## src/rtl/motor_cmd_pkg.sv

```systemverilog
// Shared types and register-layout constants for the motor command reader.
// Command words are polled from the SPI register file written by the Pi.
package motor_cmd_pkg;

  typedef enum logic [2:0] {
    StIdle,
    StRdCa,
    StRdMot,
    StRdCb,
    StApply
  } cmd_state_t;

  localparam int unsigned MOT_OFS  = 0;
  localparam int unsigned CTRL_OFS = 1;
  localparam int unsigned SEQ_LSB  = 8;
  localparam int unsigned SEQ_W    = 8;
  localparam int unsigned EN_BIT   = 0;
  localparam int unsigned DUTY_W   = 16;

  // One extra bit so that the most negative duty keeps its full magnitude.
  function automatic logic [DUTY_W:0] duty_abs(input logic [DUTY_W-1:0] duty);
    logic [DUTY_W:0] ext;
    ext = {duty[DUTY_W-1], duty};
    if (duty[DUTY_W-1]) begin
      return ~ext + (DUTY_W + 1)'(1);
    end
    return ext;
  endfunction

endpackage

```

## src/rtl/pwm_gen.sv

```systemverilog
// Single-channel PWM: free-running period counter, shadow magnitude/direction
// loaded only on the wrap cycle, and a counter-below-magnitude compare.
module pwm_gen #(
  parameter int unsigned Period = 2500,
  parameter int unsigned MagW   = $clog2(Period + 1)
) (
  input  logic            clk,
  input  logic            reset,
  input  logic [MagW-1:0] pend_mag,
  input  logic            pend_dir,
  output logic            pwm,
  output logic            dir
);

  localparam int unsigned CntW = (Period > 1) ? $clog2(Period) : 1;

  logic [CntW-1:0] cnt_q, cnt_d;
  logic [MagW-1:0] act_mag_q;
  logic            dir_q;
  logic            wrap;

  assign wrap = (cnt_q == CntW'(Period - 1));

  always_comb begin
    cnt_d = cnt_q + CntW'(1);
    if (wrap) begin
      cnt_d = '0;
    end
  end

  always_ff @(posedge clk or posedge reset) begin
    if (reset) begin
      cnt_q     <= '0;
      act_mag_q <= '0;
      dir_q     <= 1'b0;
    end else begin
      cnt_q <= cnt_d;
      // Duty changes only at the period boundary, so no runt pulses.
      if (wrap) begin
        act_mag_q <= pend_mag;
        dir_q     <= pend_dir;
      end
    end
  end

  assign pwm = (MagW'(cnt_q) < act_mag_q);
  assign dir = dir_q;

endmodule

```

## src/rtl/motor_cmd_reader.sv

```systemverilog
// Polls Pi-written motor commands (CTRL, MOT, CTRL), rejects torn reads and
// drives two signed PWM motors. Optional watchdog: define MOTOR_CMD_WDOG_EN.
module motor_cmd_reader
  import motor_cmd_pkg::*;
#(
  parameter int unsigned CMD_BASE    = 3,
  parameter int unsigned PWM_PERIOD  = 2500,
  parameter int unsigned POLL_DIV    = 500,
  parameter int unsigned WDOG_CYCLES = 5_000_000
) (
  input  logic        clk,
  input  logic        reset,
  output logic        rd_en,
  output logic [31:0] rd_addr,
  input  logic        rd_ack,
  input  logic [31:0] rd_data,
  output logic        pwm_l,
  output logic        pwm_r,
  output logic        dir_l,
  output logic        dir_r,
  output logic        enabled,
  output logic [7:0]  cmd_seq,
  output logic        timeout
);

  localparam int unsigned MagW  = $clog2(PWM_PERIOD + 1);
  localparam int unsigned PollW = (POLL_DIV > 1) ? $clog2(POLL_DIV) : 1;
  localparam int unsigned CtrlW = SEQ_W + 1;

  // Only seq and enable take part in the torn-read comparison.
  function automatic logic [CtrlW-1:0] ctrl_fields(input logic [31:0] w);
    return {w[SEQ_LSB +: SEQ_W], w[EN_BIT]};
  endfunction

  function automatic logic [MagW-1:0] sat_mag(input logic [DUTY_W:0] mag);
    if (32'(mag) >= PWM_PERIOD) begin
      return MagW'(PWM_PERIOD);
    end
    return MagW'(mag);
  endfunction

  cmd_state_t       state_q, state_d;
  logic [PollW-1:0] poll_q, poll_d;
  logic             gap_q;
  logic             take, commit, trip;
  logic [CtrlW-1:0] ctrl_a_q, ctrl_b;
  logic [31:0]      mot_q;
  logic [SEQ_W-1:0] seq_q;
  logic             en_q;
  logic [MagW-1:0]  pend_mag_l_q, pend_mag_r_q, mag_l, mag_r;
  logic             pend_dir_l_q, pend_dir_r_q;

  // gap_q keeps rd_en low for one cycle after every grant.
  always_comb begin
    state_d = state_q;
    poll_d  = poll_q;
    rd_en   = 1'b0;
    rd_addr = '0;
    unique case (state_q)
      StIdle: begin
        if (poll_q == PollW'(POLL_DIV - 1)) begin
          poll_d  = '0;
          state_d = StRdCa;
        end else begin
          poll_d = poll_q + PollW'(1);
        end
      end
      StRdCa: begin
        rd_en   = !gap_q;
        rd_addr = 32'(CMD_BASE + CTRL_OFS);
        if (!gap_q && rd_ack) state_d = StRdMot;
      end
      StRdMot: begin
        rd_en   = !gap_q;
        rd_addr = 32'(CMD_BASE + MOT_OFS);
        if (!gap_q && rd_ack) state_d = StRdCb;
      end
      StRdCb: begin
        rd_en   = !gap_q;
        rd_addr = 32'(CMD_BASE + CTRL_OFS);
        if (!gap_q && rd_ack) state_d = StApply;
      end
      StApply: state_d = StIdle;
      default: state_d = StIdle;
    endcase
  end

  always_ff @(posedge clk or posedge reset) begin
    if (reset) begin
      state_q <= StIdle;
      poll_q  <= '0;
    end else begin
      state_q <= state_d;
      poll_q  <= poll_d;
    end
  end

  assign take   = rd_en && rd_ack;
  assign ctrl_b = ctrl_fields(rd_data);
  assign commit = (state_q == StRdCb) && take && (ctrl_b == ctrl_a_q) &&
                  (ctrl_b[CtrlW-1:1] != seq_q);
  assign mag_l  = sat_mag(duty_abs(mot_q[2*DUTY_W-1 -: DUTY_W]));
  assign mag_r  = sat_mag(duty_abs(mot_q[DUTY_W-1:0]));

  always_ff @(posedge clk or posedge reset) begin
    if (reset) begin
      gap_q        <= 1'b0;
      ctrl_a_q     <= '0;
      mot_q        <= '0;
      seq_q        <= '0;
      en_q         <= 1'b0;
      pend_mag_l_q <= '0;
      pend_mag_r_q <= '0;
      pend_dir_l_q <= 1'b0;
      pend_dir_r_q <= 1'b0;
    end else begin
      gap_q <= take;
      if (state_q == StRdCa && take) ctrl_a_q <= ctrl_b;
      if (state_q == StRdMot && take) mot_q <= rd_data;
      if (commit) begin
        seq_q        <= ctrl_b[CtrlW-1:1];
        en_q         <= ctrl_b[0];
        pend_mag_l_q <= ctrl_b[0] ? mag_l : '0;
        pend_mag_r_q <= ctrl_b[0] ? mag_r : '0;
        pend_dir_l_q <= mot_q[2*DUTY_W-1];
        pend_dir_r_q <= mot_q[DUTY_W-1];
      end else if (trip) begin
        pend_mag_l_q <= '0;
        pend_mag_r_q <= '0;
      end
    end
  end

`ifdef MOTOR_CMD_WDOG_EN
  localparam int unsigned WdW = $clog2(WDOG_CYCLES + 1);

  logic [WdW-1:0] wdog_q;
  logic           timeout_q;

  // A commit in the expiry cycle wins, so trip is masked by commit.
  assign trip = !commit && !timeout_q && (wdog_q == WdW'(WDOG_CYCLES - 1));

  always_ff @(posedge clk or posedge reset) begin
    if (reset) begin
      wdog_q    <= '0;
      timeout_q <= 1'b0;
    end else if (commit) begin
      wdog_q    <= '0;
      timeout_q <= 1'b0;
    end else if (!timeout_q) begin
      wdog_q <= wdog_q + WdW'(1);
      if (trip) timeout_q <= 1'b1;
    end
  end

  assign timeout = timeout_q;
`else
  logic unused_wdog_cfg;
  assign unused_wdog_cfg = ^32'(WDOG_CYCLES);
  assign trip            = 1'b0;
  assign timeout         = 1'b0;
`endif

  pwm_gen #(
    .Period (PWM_PERIOD),
    .MagW   (MagW)
  ) u_pwm_l (
    .clk      (clk),
    .reset    (reset),
    .pend_mag (pend_mag_l_q),
    .pend_dir (pend_dir_l_q),
    .pwm      (pwm_l),
    .dir      (dir_l)
  );

  pwm_gen #(
    .Period (PWM_PERIOD),
    .MagW   (MagW)
  ) u_pwm_r (
    .clk      (clk),
    .reset    (reset),
    .pend_mag (pend_mag_r_q),
    .pend_dir (pend_dir_r_q),
    .pwm      (pwm_r),
    .dir      (dir_r)
  );

  assign enabled = en_q;
  assign cmd_seq = seq_q;

endmodule

```

## config.mk

```make
export PLATFORM = asap7
export DESIGN_NAME = motor_cmd_reader
export DESIGN_NICKNAME = d
export VERILOG_FILES = /design/src/rtl/motor_cmd_pkg.sv /design/src/rtl/pwm_gen.sv /design/src/rtl/motor_cmd_reader.sv
export SDC_FILE = /design/constraint.sdc
export NUM_CORES = 1
export LEC_CHECK = 0
export BUFFER_PORTS_ARGS = -buffer_cell BUFx2_ASAP7_75t_R
export CORE_MARGIN = 1
export CORE_UTILIZATION = 35
export CORNER = BC
export CTS_CLUSTER_SIZE = 16
export DETAILED_ROUTE_END_ITERATION = 12
export GPL_TIMING_DRIVEN = 0
export SYNTH_ARGS = -nofsm -noshare
export SYNTH_HDL_FRONTEND = slang
export SYNTH_SLANG_ARGS = --single-unit
```

## constraint.sdc

```tcl
# times in ps, capacitances in fF
create_clock -name clk -period 330 [get_ports clk]
set_clock_uncertainty 15 [all_clocks]
set_input_delay 66 -clock clk [delete_from_list [all_inputs] [get_ports clk]]
set_output_delay 66 -clock clk [all_outputs]
set_load 1 [all_outputs]
```

==> results of run 1 <==
## flip-flops by register name (all words and copies together) (netlist names)
| signal | cells |
|---|---|
| u_pwm_l.cnt_q | 12 |
| gap_q | 1 |
| pend_mag_l_q | 12 |
| pend_dir_l_q | 1 |
| u_pwm_r.dir | 1 |
| mot_q | 32 |
| enabled | 1 |
| u_pwm_l.act_mag_q | 12 |
| pend_dir_r_q | 1 |
| state_q | 3 |
| cmd_seq | 8 |
| u_pwm_r.act_mag_q | 12 |
| poll_q | 9 |
| pend_mag_r_q | 12 |
| u_pwm_l.dir | 1 |
| ctrl_a_q | 9 |
| u_pwm_r.cnt_q | 12 |
## Yosys cell counts, types with 13 or more instances
library cell	count
DFFASRHQNx1	139
INVx1	90
OA21x2	85
NAND2x1	72
BUFx2	65
AO21x1	43
AND3x1	34
AND2x2	28
OAI21x1	28
XOR2x2	28
OR3x1	25
XNOR2x2	23
AO22x1	17
OA211x2	16
NOR2x1	13
## cells in the final DEF (no fill, tap or decap), drive strengths merged, types with 2 or more instances in the layout
master     netlist  layout
AND2            28      28
AND3            34      34
AND4            12      12
AND5             6       6
AO21            46      46
AO22            19      19
AO221            2       2
AOI21           12      12
AOI211           2       2
AOI22            6       6
BUF             76     193
DFFASRHQN      139     139
INV             90      97
MAJ              3       3
NAND2           72      72
NOR2            15      15
NOR3             2       2
OA21            85      85
OA211           16      16
OA22             2       2
OAI21           28      28
OAI22            2       2
OR2             11      11
OR3             25      25
OR4             10      10
OR5              8       8
TIEHI            1     139
TIELO            1      30
XNOR2           23      23
XOR2            28      28
## cell type report
type / instances / area share
well taps: 134 / 0.02773
inverters: 90 / 0.02835
clock inverters: 7 / 0.004449
flip-flops and latches: 139 / 0.3739
repair buffers: 93 / 0.05360
multi-input cells: 501 / 0.3841
clock buffers: 24 / 0.03352
plain buffers: 76 / 0.04190
tie cells: 169 / 0.05246
## per-stage QoR
step | worst slack, ps | util
after floorplan | 42.43 | -
after global placement | 15.55 | 0.3998
after detailed placement | 16.00 | 0.4018
after CTS | -16.66 | 0.4261
after global routing | -23.68 | 0.4281
final | -13.34 | 0.4281
## routing by layer
metal | share of wire | track usage
M5 | 0.028 | 0.01591
M7 | 0 | 0
M3 | 0.50 | 0.1310
M2 | 0.43 | 0.1491
M6 | 0 | 0
M4 | 0.049 | 0.01905
## final timing paths
path / from / endpoint / slack [ps] / cells past startpoint
setup / recovery: u_pwm_l.cnt_q[6]$_DFF_PP0_ / pwm_l / -13 / 8
hold / removal: rd_data[15] / cmd_seq[7]$_DFFE_PP0P_ / 6 / 2
setup reg to reg: mot_q[4]$_DFFE_PP0P_ / pend_mag_r_q[0]$_DFFE_PP0P_ / 41 / 8
hold reg to reg: pend_mag_r_q[5]$_DFFE_PP0P_ / pend_mag_r_q[5]$_DFFE_PP0P_ / 23 / 1
max in group asynchronous: reset / poll_q[3]$_DFFE_PP0P_ / 179 / 5
min in group asynchronous: reset / u_pwm_r.cnt_q[11]$_DFF_PP0_ / 13 / 3
## critical path, stage by stage, from the launching register on
cell,delay [ps]
DFFASRHQNx1,47
INVx2,11
OAI22x1,10
AO221x1,24
AO221x1,22
OA211x2,28
OA211x2,22
OR3x1,21
BUFx3,14
## cells by family after synthesis
kind of cell             synth area share
AO/OA/AOI/OAI                      0.2099
AND/OR/NAND/NOR                    0.1802
buffers and inverters             0.08430
flip-flops                         0.4514
other                           0.0007493
XOR/XNOR                          0.07006
adder cells (fa/ha/maj)          0.003372
## power by group through the flow
| stage | Sequential (mW) | Combinational [mW] | Clock, mW |
|---|---|---|---|
| floorplan | 0.435 | 0.0451 | 0 |
| CTS | 0.423 | 0.0695 | 0.685 |
| finish | 0.423 | 0.0711 | 0.675 |
| global placement | 0.436 | 0.0610 | 0 |
| detailed placement | 0.433 | 0.0645 | 0 |
| global route | 0.423 | 0.0761 | 0.706 |
## timing repair
item / CTS / global route
gates resized for setup: 4 / 0
setup buffers: 14 / 3
endpoints found under the hold margin: 20 / 5
endpoints found under the setup margin: 2 / 2
hold buffers: 19 / 5
pin swaps: 3 / 4
==> metrics.md, run 1 <==
| Metric | Value |
|---|---|
| CTS tree | `done` |
| Die area | `410.6 µm²` |
| Clock power frac | `0.577` |
| Peak VDD IR | `around 3.5 mV` |
| Max Cap Viol | `0` |
| Final worst-path cycle share | `1.040` |
| Worst-skew pair later-pin latency | `roughly 65 ps` |
| Largest net degree at the start of global routing | `just under 60` |
| Via/cell ratio | `between 6 and 7` |
| Die X | `20.26 µm` |
| Leak pwr | `approximately 85 nW` |
| Worst path required time | `around 250 ps` |
| Kind of critical path | `flop to output pin` |
| Hold Path Class | `primary input to flop` |
| Share of the synthesized area in the top cell type | `0.4514` |
| Detailed Routing Iterations Pass 1 | `3` |
| Power per standard cell area | `between 8000 and 9000 nW/µm²` |
| Register bit total from synthesis | `between 100 and 150` |
| Share of layout cells above drive strength 1 | `0.3758` |
| GPL Wtd Cong | `between 0.5 and 0.6` |
| Fill cells | `around 1,700` |
| Critical Path AT | `around 260 ps` |
| Routed M2 length | `a little under 900 µm` |
| Detailed Route Iter0 Violations | `173` |
| FF+latch area | `roughly 53 µm²` |
| Fin nets | `1,122` |
| RSZ-0062 raised after global routing | `true` |
| Final Instance Area | `140.9 µm²` |
| Least-Margin Pin Slew | `approximately 90 ps` |
| Prevailing post-synth register cell | `DFFASRHQNx1` |
| Switching Fraction | `0.2629` |
| CTS clk-pin slew, worst paths | `between 10 and 15 ps` |
| Register area share after synthesis | `0.4514` |
| Total CTS buffers | `17` |
| Port buffer count | `50` |
| Area Growth Syn to Fin | `20.71%` |
| Final Power | `approximately 1.2 mW` |
| Post-DP HPWL | `about 1.6 mm` |
| Die Y | `around 20 µm` |
| Wire length on M4 | `103 µm` |
| Psw | `~0.31 mW` |
| Top post-synthesis cells by area | `DFFASRHQNx1 45%, OA21x2 7.4%, NAND2x1 5.4%, BUFx2 4.1%, XOR2x2 3.8%` |
| Mapped cell area | `~120 µm²` |
| Comb pwr share | `0.061` |
| Fin cells | `1,233` |
| Clock Tree Buf Depth | `2` |
| Total GRT Usage | `0.06460` |
| Syn Area/Cell | `0.1445 µm²` |
| Row cnt | `between 60 and 70` |
| Clock Tree Root | `BUFx4` |
| Final slew viol count | `0` |
| Startpoint Class | `flop` |
| Final ANT Viol Nets | `0` |
| Synth cell types | `between 40 and 50` |
| Status | `finished with violations` |
| PnR worst setup slack | `-13.34 ps` |
| Dpl cells | `1,161` |
| Slew HR | `0.7241` |
| Initial core utilization | `0.3546` |
| Multi-input logic area | `approximately 54 µm²` |
| Vias in the first global route | `approximately 7,200` |
| Global-route wire length before repair | `around 3.5 mm` |
| WHS | `around 6 ps` |
| TNS Setup | `-13.34 ps` |
| GR Overflow Total | `0` |
| Setup Viol. Count Final | `1` |
| Core area | `329.2 µm²` |
| Wirelength, routed | `between 2 and 2.5 mm` |
| Dpl cell area | `roughly 130 µm²` |
| Hold Vio Cnt, Final | `0` |
| Maximum fanout along the worst path | `2` |
| Power Internal | `between 0.8 and 0.9 mW` |
| Max Fclk | `between 2000 and 3000 MHz` |
| ANT cells | `0` |
| Period minus WS final | `about 340 ps` |
| H-tree depth | `4` |
| Worst Setup End Kind | `output pin` |
| Via Count | `about 7,800` |
| DR WL/cell | `around 1.7 µm` |
| Seq pwr share | `0.362` |
| DR DRC count | `0` |
| Failing checks | `setup timing` |
| Ports | `82` |
| Fraction of registers with async set/reset | `1.000` |
| CTS sink cnt | `~140` |
| DR WL M3 | `1.042 mm` |
| Cells after Synth | `just over 800` |
| Synth Warn # | `1` |
| Yosys top cell by area | `DFFASRHQNx1` |
(Power assumes the default switching activity.)
==> run 2: changes to the inputs <==
--- a/config.mk
+++ b/config.mk
@@ -5,8 +5,9 @@
 export SDC_FILE = /design/constraint.sdc
 export NUM_CORES = 1
 export LEC_CHECK = 0
+export ABC_AREA = 1
 export BUFFER_PORTS_ARGS = -buffer_cell BUFx2_ASAP7_75t_R
-export CORE_MARGIN = 1
+export CORE_ASPECT_RATIO = 1.25
 export CORE_UTILIZATION = 35
 export CORNER = BC
 export CTS_CLUSTER_SIZE = 16
==> run 2 against run 1 <==
Compared with the run above:
- the flow now finishes without violations
- cell area increased by 4.1%
- sequential cell count unchanged
- routed wire length grew 6.4%
- total power decreased by 2.1%
- core utilization is 0.81 points lower
- synthesized area is 6.2% higher
- synthesized cell count up 11%
- setup slack improved by 31 ps
- critical path type unchanged
- largest power group unchanged
==> metrics.md, run 2 <==
| Metric | Value |
|---|---|
| Status | `completed` |
| GR M3 Demand/Resource | `0.1398 (+0.008794)` |
| ANT cells | `0 (unchanged)` |
| M4 Usage GRT | `0.01838 (-0.0006735)` |
| DR WL/cell | `1.695 µm (-0.32%)` |
| Synth cell count leaders | `139 x DFFASRHQNx1, 114 x INVx1, 104 x NOR2x1` |
| Worst path required time | `249 ps (about the same)` |
| Post-DP HPWL | `1.763 mm (+13%)` |
| Max Fclk | `3197 MHz (+9.8%)` |
| Final worst-path cycle share | `0.9479 (-0.09248)` |
| Total CTS buffers | `17 (unchanged)` |
| Vias in the first global route | `7,468 (+3.4%)` |
| Wirelength, routed | `2.231 mm (+6.4%)` |
| Core area | `349.1 µm² (+6.1%)` |
| Clock power frac | `0.579 (+0.002)` |
| Fin nets | `1,184 (+5.5%)` |
| Switching Fraction | `0.2675 (+0.004541)` |
| Seq pwr share | `0.360 (-0.002)` |
| Top post-synthesis cells by area | `DFFASRHQNx1 42%, XOR2x2 7.5%, NOR2x1 7.3%, NAND2x1 6.1%, AO21x1 4.7%` |
| Max FFs per register | `32 (unchanged)` |
| Synth Warn # | `1 (unchanged)` |
| Startpoint Class | `flop` |
| Area Growth Syn to Fin | `18.23%` |
| Largest net degree at the start of global routing | `63 (+8.6%)` |
| Prevailing post-synth register cell | `DFFASRHQNx1` |
| Cells after Synth | `895 (+11%)` |
| Setup Viol. Count Final | `0 (-1)` |
| DR DRC count | `0 (unchanged)` |
| Final slew viol count | `0 (unchanged)` |
| Clock Tree Buf Depth | `2 (unchanged)` |
| Synth cell types | `41 (-2.4%)` |
| Hold Vio Cnt, Final | `0 (unchanged)` |
| GR Overflow Total | `0 (unchanged)` |
| Power Internal | `0.8385 mW (-2.7%)` |
| Leak pwr | `84.00 nW (-1.7%)` |
| M2 Usage GRT | `0.1422 (-0.006943)` |
| Worst Setup End Kind | `output pin` |
| Gr busiest metal | `M2` |
| Share of the synthesized area in the top cell type | `0.4249 (-0.02648)` |
| Global-route wire length before repair | `3.678 mm (+6.5%)` |
| Post-cts resize count | `0 (-4)` |
| Period minus WS final | `312.8 ps (-30.52 ps)` |
| Fraction of registers with async set/reset | `1.000 (unchanged)` |
| CTS sink cnt | `139 (unchanged)` |
| Psw | `0.3062 mW (-0.39%)` |
| Hold Path Class | `primary input to asynchronous set/reset pin` |
| Register area share after synthesis | `0.4249 (-0.02648)` |
| Die Y | `23.05 µm (+14%)` |
| Row cnt | `77 (+15%)` |
| Peak VDD IR | `3.221 mV (-7.3%)` |
| Slew HR | `0.6819 (-0.04219)` |
| Total GRT Usage | `0.06560 (+0.001003)` |
| Biggest register | `mot_q` |
| Port buffer count | `50 (unchanged)` |
| Die area | `434.1 µm² (+5.7%)` |
| H-tree depth | `4 (unchanged)` |
| Maximum fanout along the worst path | `4 (+2)` |
| Ports | `82 (unchanged)` |
| Via/cell ratio | `5.868 (-6.9%)` |
| Die X | `18.84 µm (-7.0%)` |
| TNS Setup | `0 ps (+13.34 ps)` |
| CTS tree | `done` |
| Register bit total from synthesis | `139 (unchanged)` |
| Final ANT Viol Nets | `0 (unchanged)` |
| Worst-skew pair later-pin latency | `63 ps (-2 ps)` |
| Yosys top cell by area | `DFFASRHQNx1` |
| Commonest non-fill, non-tap cells in the layout | `139 x DFFASRHQNx1, 139 x TIEHIx1, 115 x BUFx2` |
| Mapped cell area | `124.0 µm² (+6.2%)` |
| GPL Wtd Cong | `0.5536 (+5.3%)` |
| Least-Margin Pin Slew | `101.8 ps (+13.50 ps)` |
| Detailed Routing Iterations Pass 1 | `3 (unchanged)` |
| Critical Path AT | `232 ps (-31 ps)` |
| CTS clk-pin slew, worst paths | `12 ps (-2 ps)` |
| Max Cap Viol | `0 (unchanged)` |
| RSZ-0062 raised after global routing | `false` |
| Power per standard cell area | `7807 nW/µm² (-5.9%)` |
| Syn Area/Cell | `0.1386 µm² (-4.1%)` |
| Utilization after layout | `0.4200 (-0.008084)` |
| Share of layout cells above drive strength 1 | `0.2754 (-0.1004)` |
| Initial core utilization | `0.3552 (+0.0005788)` |
| Worst reg2reg path depth | `10 (+2)` |
| Clock Tree Root | `BUFx4` |
| Comb pwr share | `0.061 (about the same)` |
| Via Count | `7,722 (-0.62%)` |
| Most numerous cell in the Yosys netlist | `DFFASRHQNx1` |
| Detailed Route Iter0 Violations | `157 (-9.2%)` |
| Kind of critical path | `flop to output pin` |
run 2: per-stage QoR:
step	setup slack, ps	cell area, µm²	power [mW]	hold slack, ps	cells
2_1_floorplan	86.63	131.3	0.4693	23.16	1062
3_3_place_gp	62.81	139.5	0.4859	26.84	1266
3_5_place_dp	63.03	140.1	0.4870	27.46	1268
4_1_cts	7.220	146.4	1.156	0.5929	1313
5_1_grt	3.707	146.6	1.182	2.621	1316
6_report	17.18	146.6	1.145	2.731	1316
run 2: repair_timing:
action | 4_1_cts | 5_1_grt
setup buffers | 0 | 2
setup endpoints to repair | 0 | 1
hold buffers | 13 | 1
endpoints found under the hold margin | 13 | 1
run 2: power by group through the flow:
stage | clock (mW) | combinational [mW] | sequential, mW
5_1_grt | 0.695 | 0.0751 | 0.411
3_3_place_gp | 0 | 0.0622 | 0.424
3_5_place_dp | 0 | 0.0657 | 0.421
2_1_floorplan | 0 | 0.0464 | 0.423
4_1_cts | 0.675 | 0.0692 | 0.412
6_report | 0.663 | 0.0699 | 0.412
run 2: metal layers:
layer | part of all wire | routed length (µm)
M5 | 0.020 | 45
M3 | 0.53 | 1177
M7 | 0 | 0
M2 | 0.40 | 883
M6 | 0 | 0
M4 | 0.056 | 125
run 2: final cells by class:
type	instances	area [µm²]
plain buffers	58	4.564
repair buffers	68	5.482
multi-input cells	578	61.43
flip-flops and latches	139	52.69
clock inverters	7	0.6269
clock buffers	25	4.680
well taps	154	4.491
inverters	118	5.278
tie cells	169	7.392
fillers	1858	202.5
run 2: critical path, stage by stage, from the launching register on:
cell         delay, ps
DFFASRHQNx1         52
XNOR2x2             31
AND3x1              14
AOI21x1             11
OAI21x1             11
AOI21x1             12
OAI22x1             12
AOI21x1             10
BUFx2               14
run 2: path summary, 6_finish.rpt:
path,start,end,slack [ps]
min reg2reg,u_pwm_l.cnt_q[0]$_DFF_PP0_,u_pwm_l.cnt_q[0]$_DFF_PP0_,22
max,u_pwm_r.cnt_q[5]$_DFF_PP0_,pwm_r,17
min,reset,u_pwm_l.dir$_DFFE_PP0P_,3
max reg2reg,mot_q[0]$_DFFE_PP0P_,pend_mag_r_q[6]$_DFFE_PP0P_,63
min in group clk,rd_data[9],cmd_seq[1]$_DFFE_PP0P_,6
max in group asynchronous,reset,mot_q[30]$_DFFE_PP0P_,218
run 2: kinds of logic (layout without fill, tap and decap cells):
group | after synthesis | after routing | share of synthesized area
compound gates | 191 | 191 | 0.1641
xor+xnor | 68 | 68 | 0.08806
buf+inv | 176 | 276 | 0.07912
flops | 139 | 139 | 0.4249
fa+ha+maj | 6 | 6 | 0.006348
simple gates | 313 | 313 | 0.2368
other cells | 2 | 169 | 0.0007054
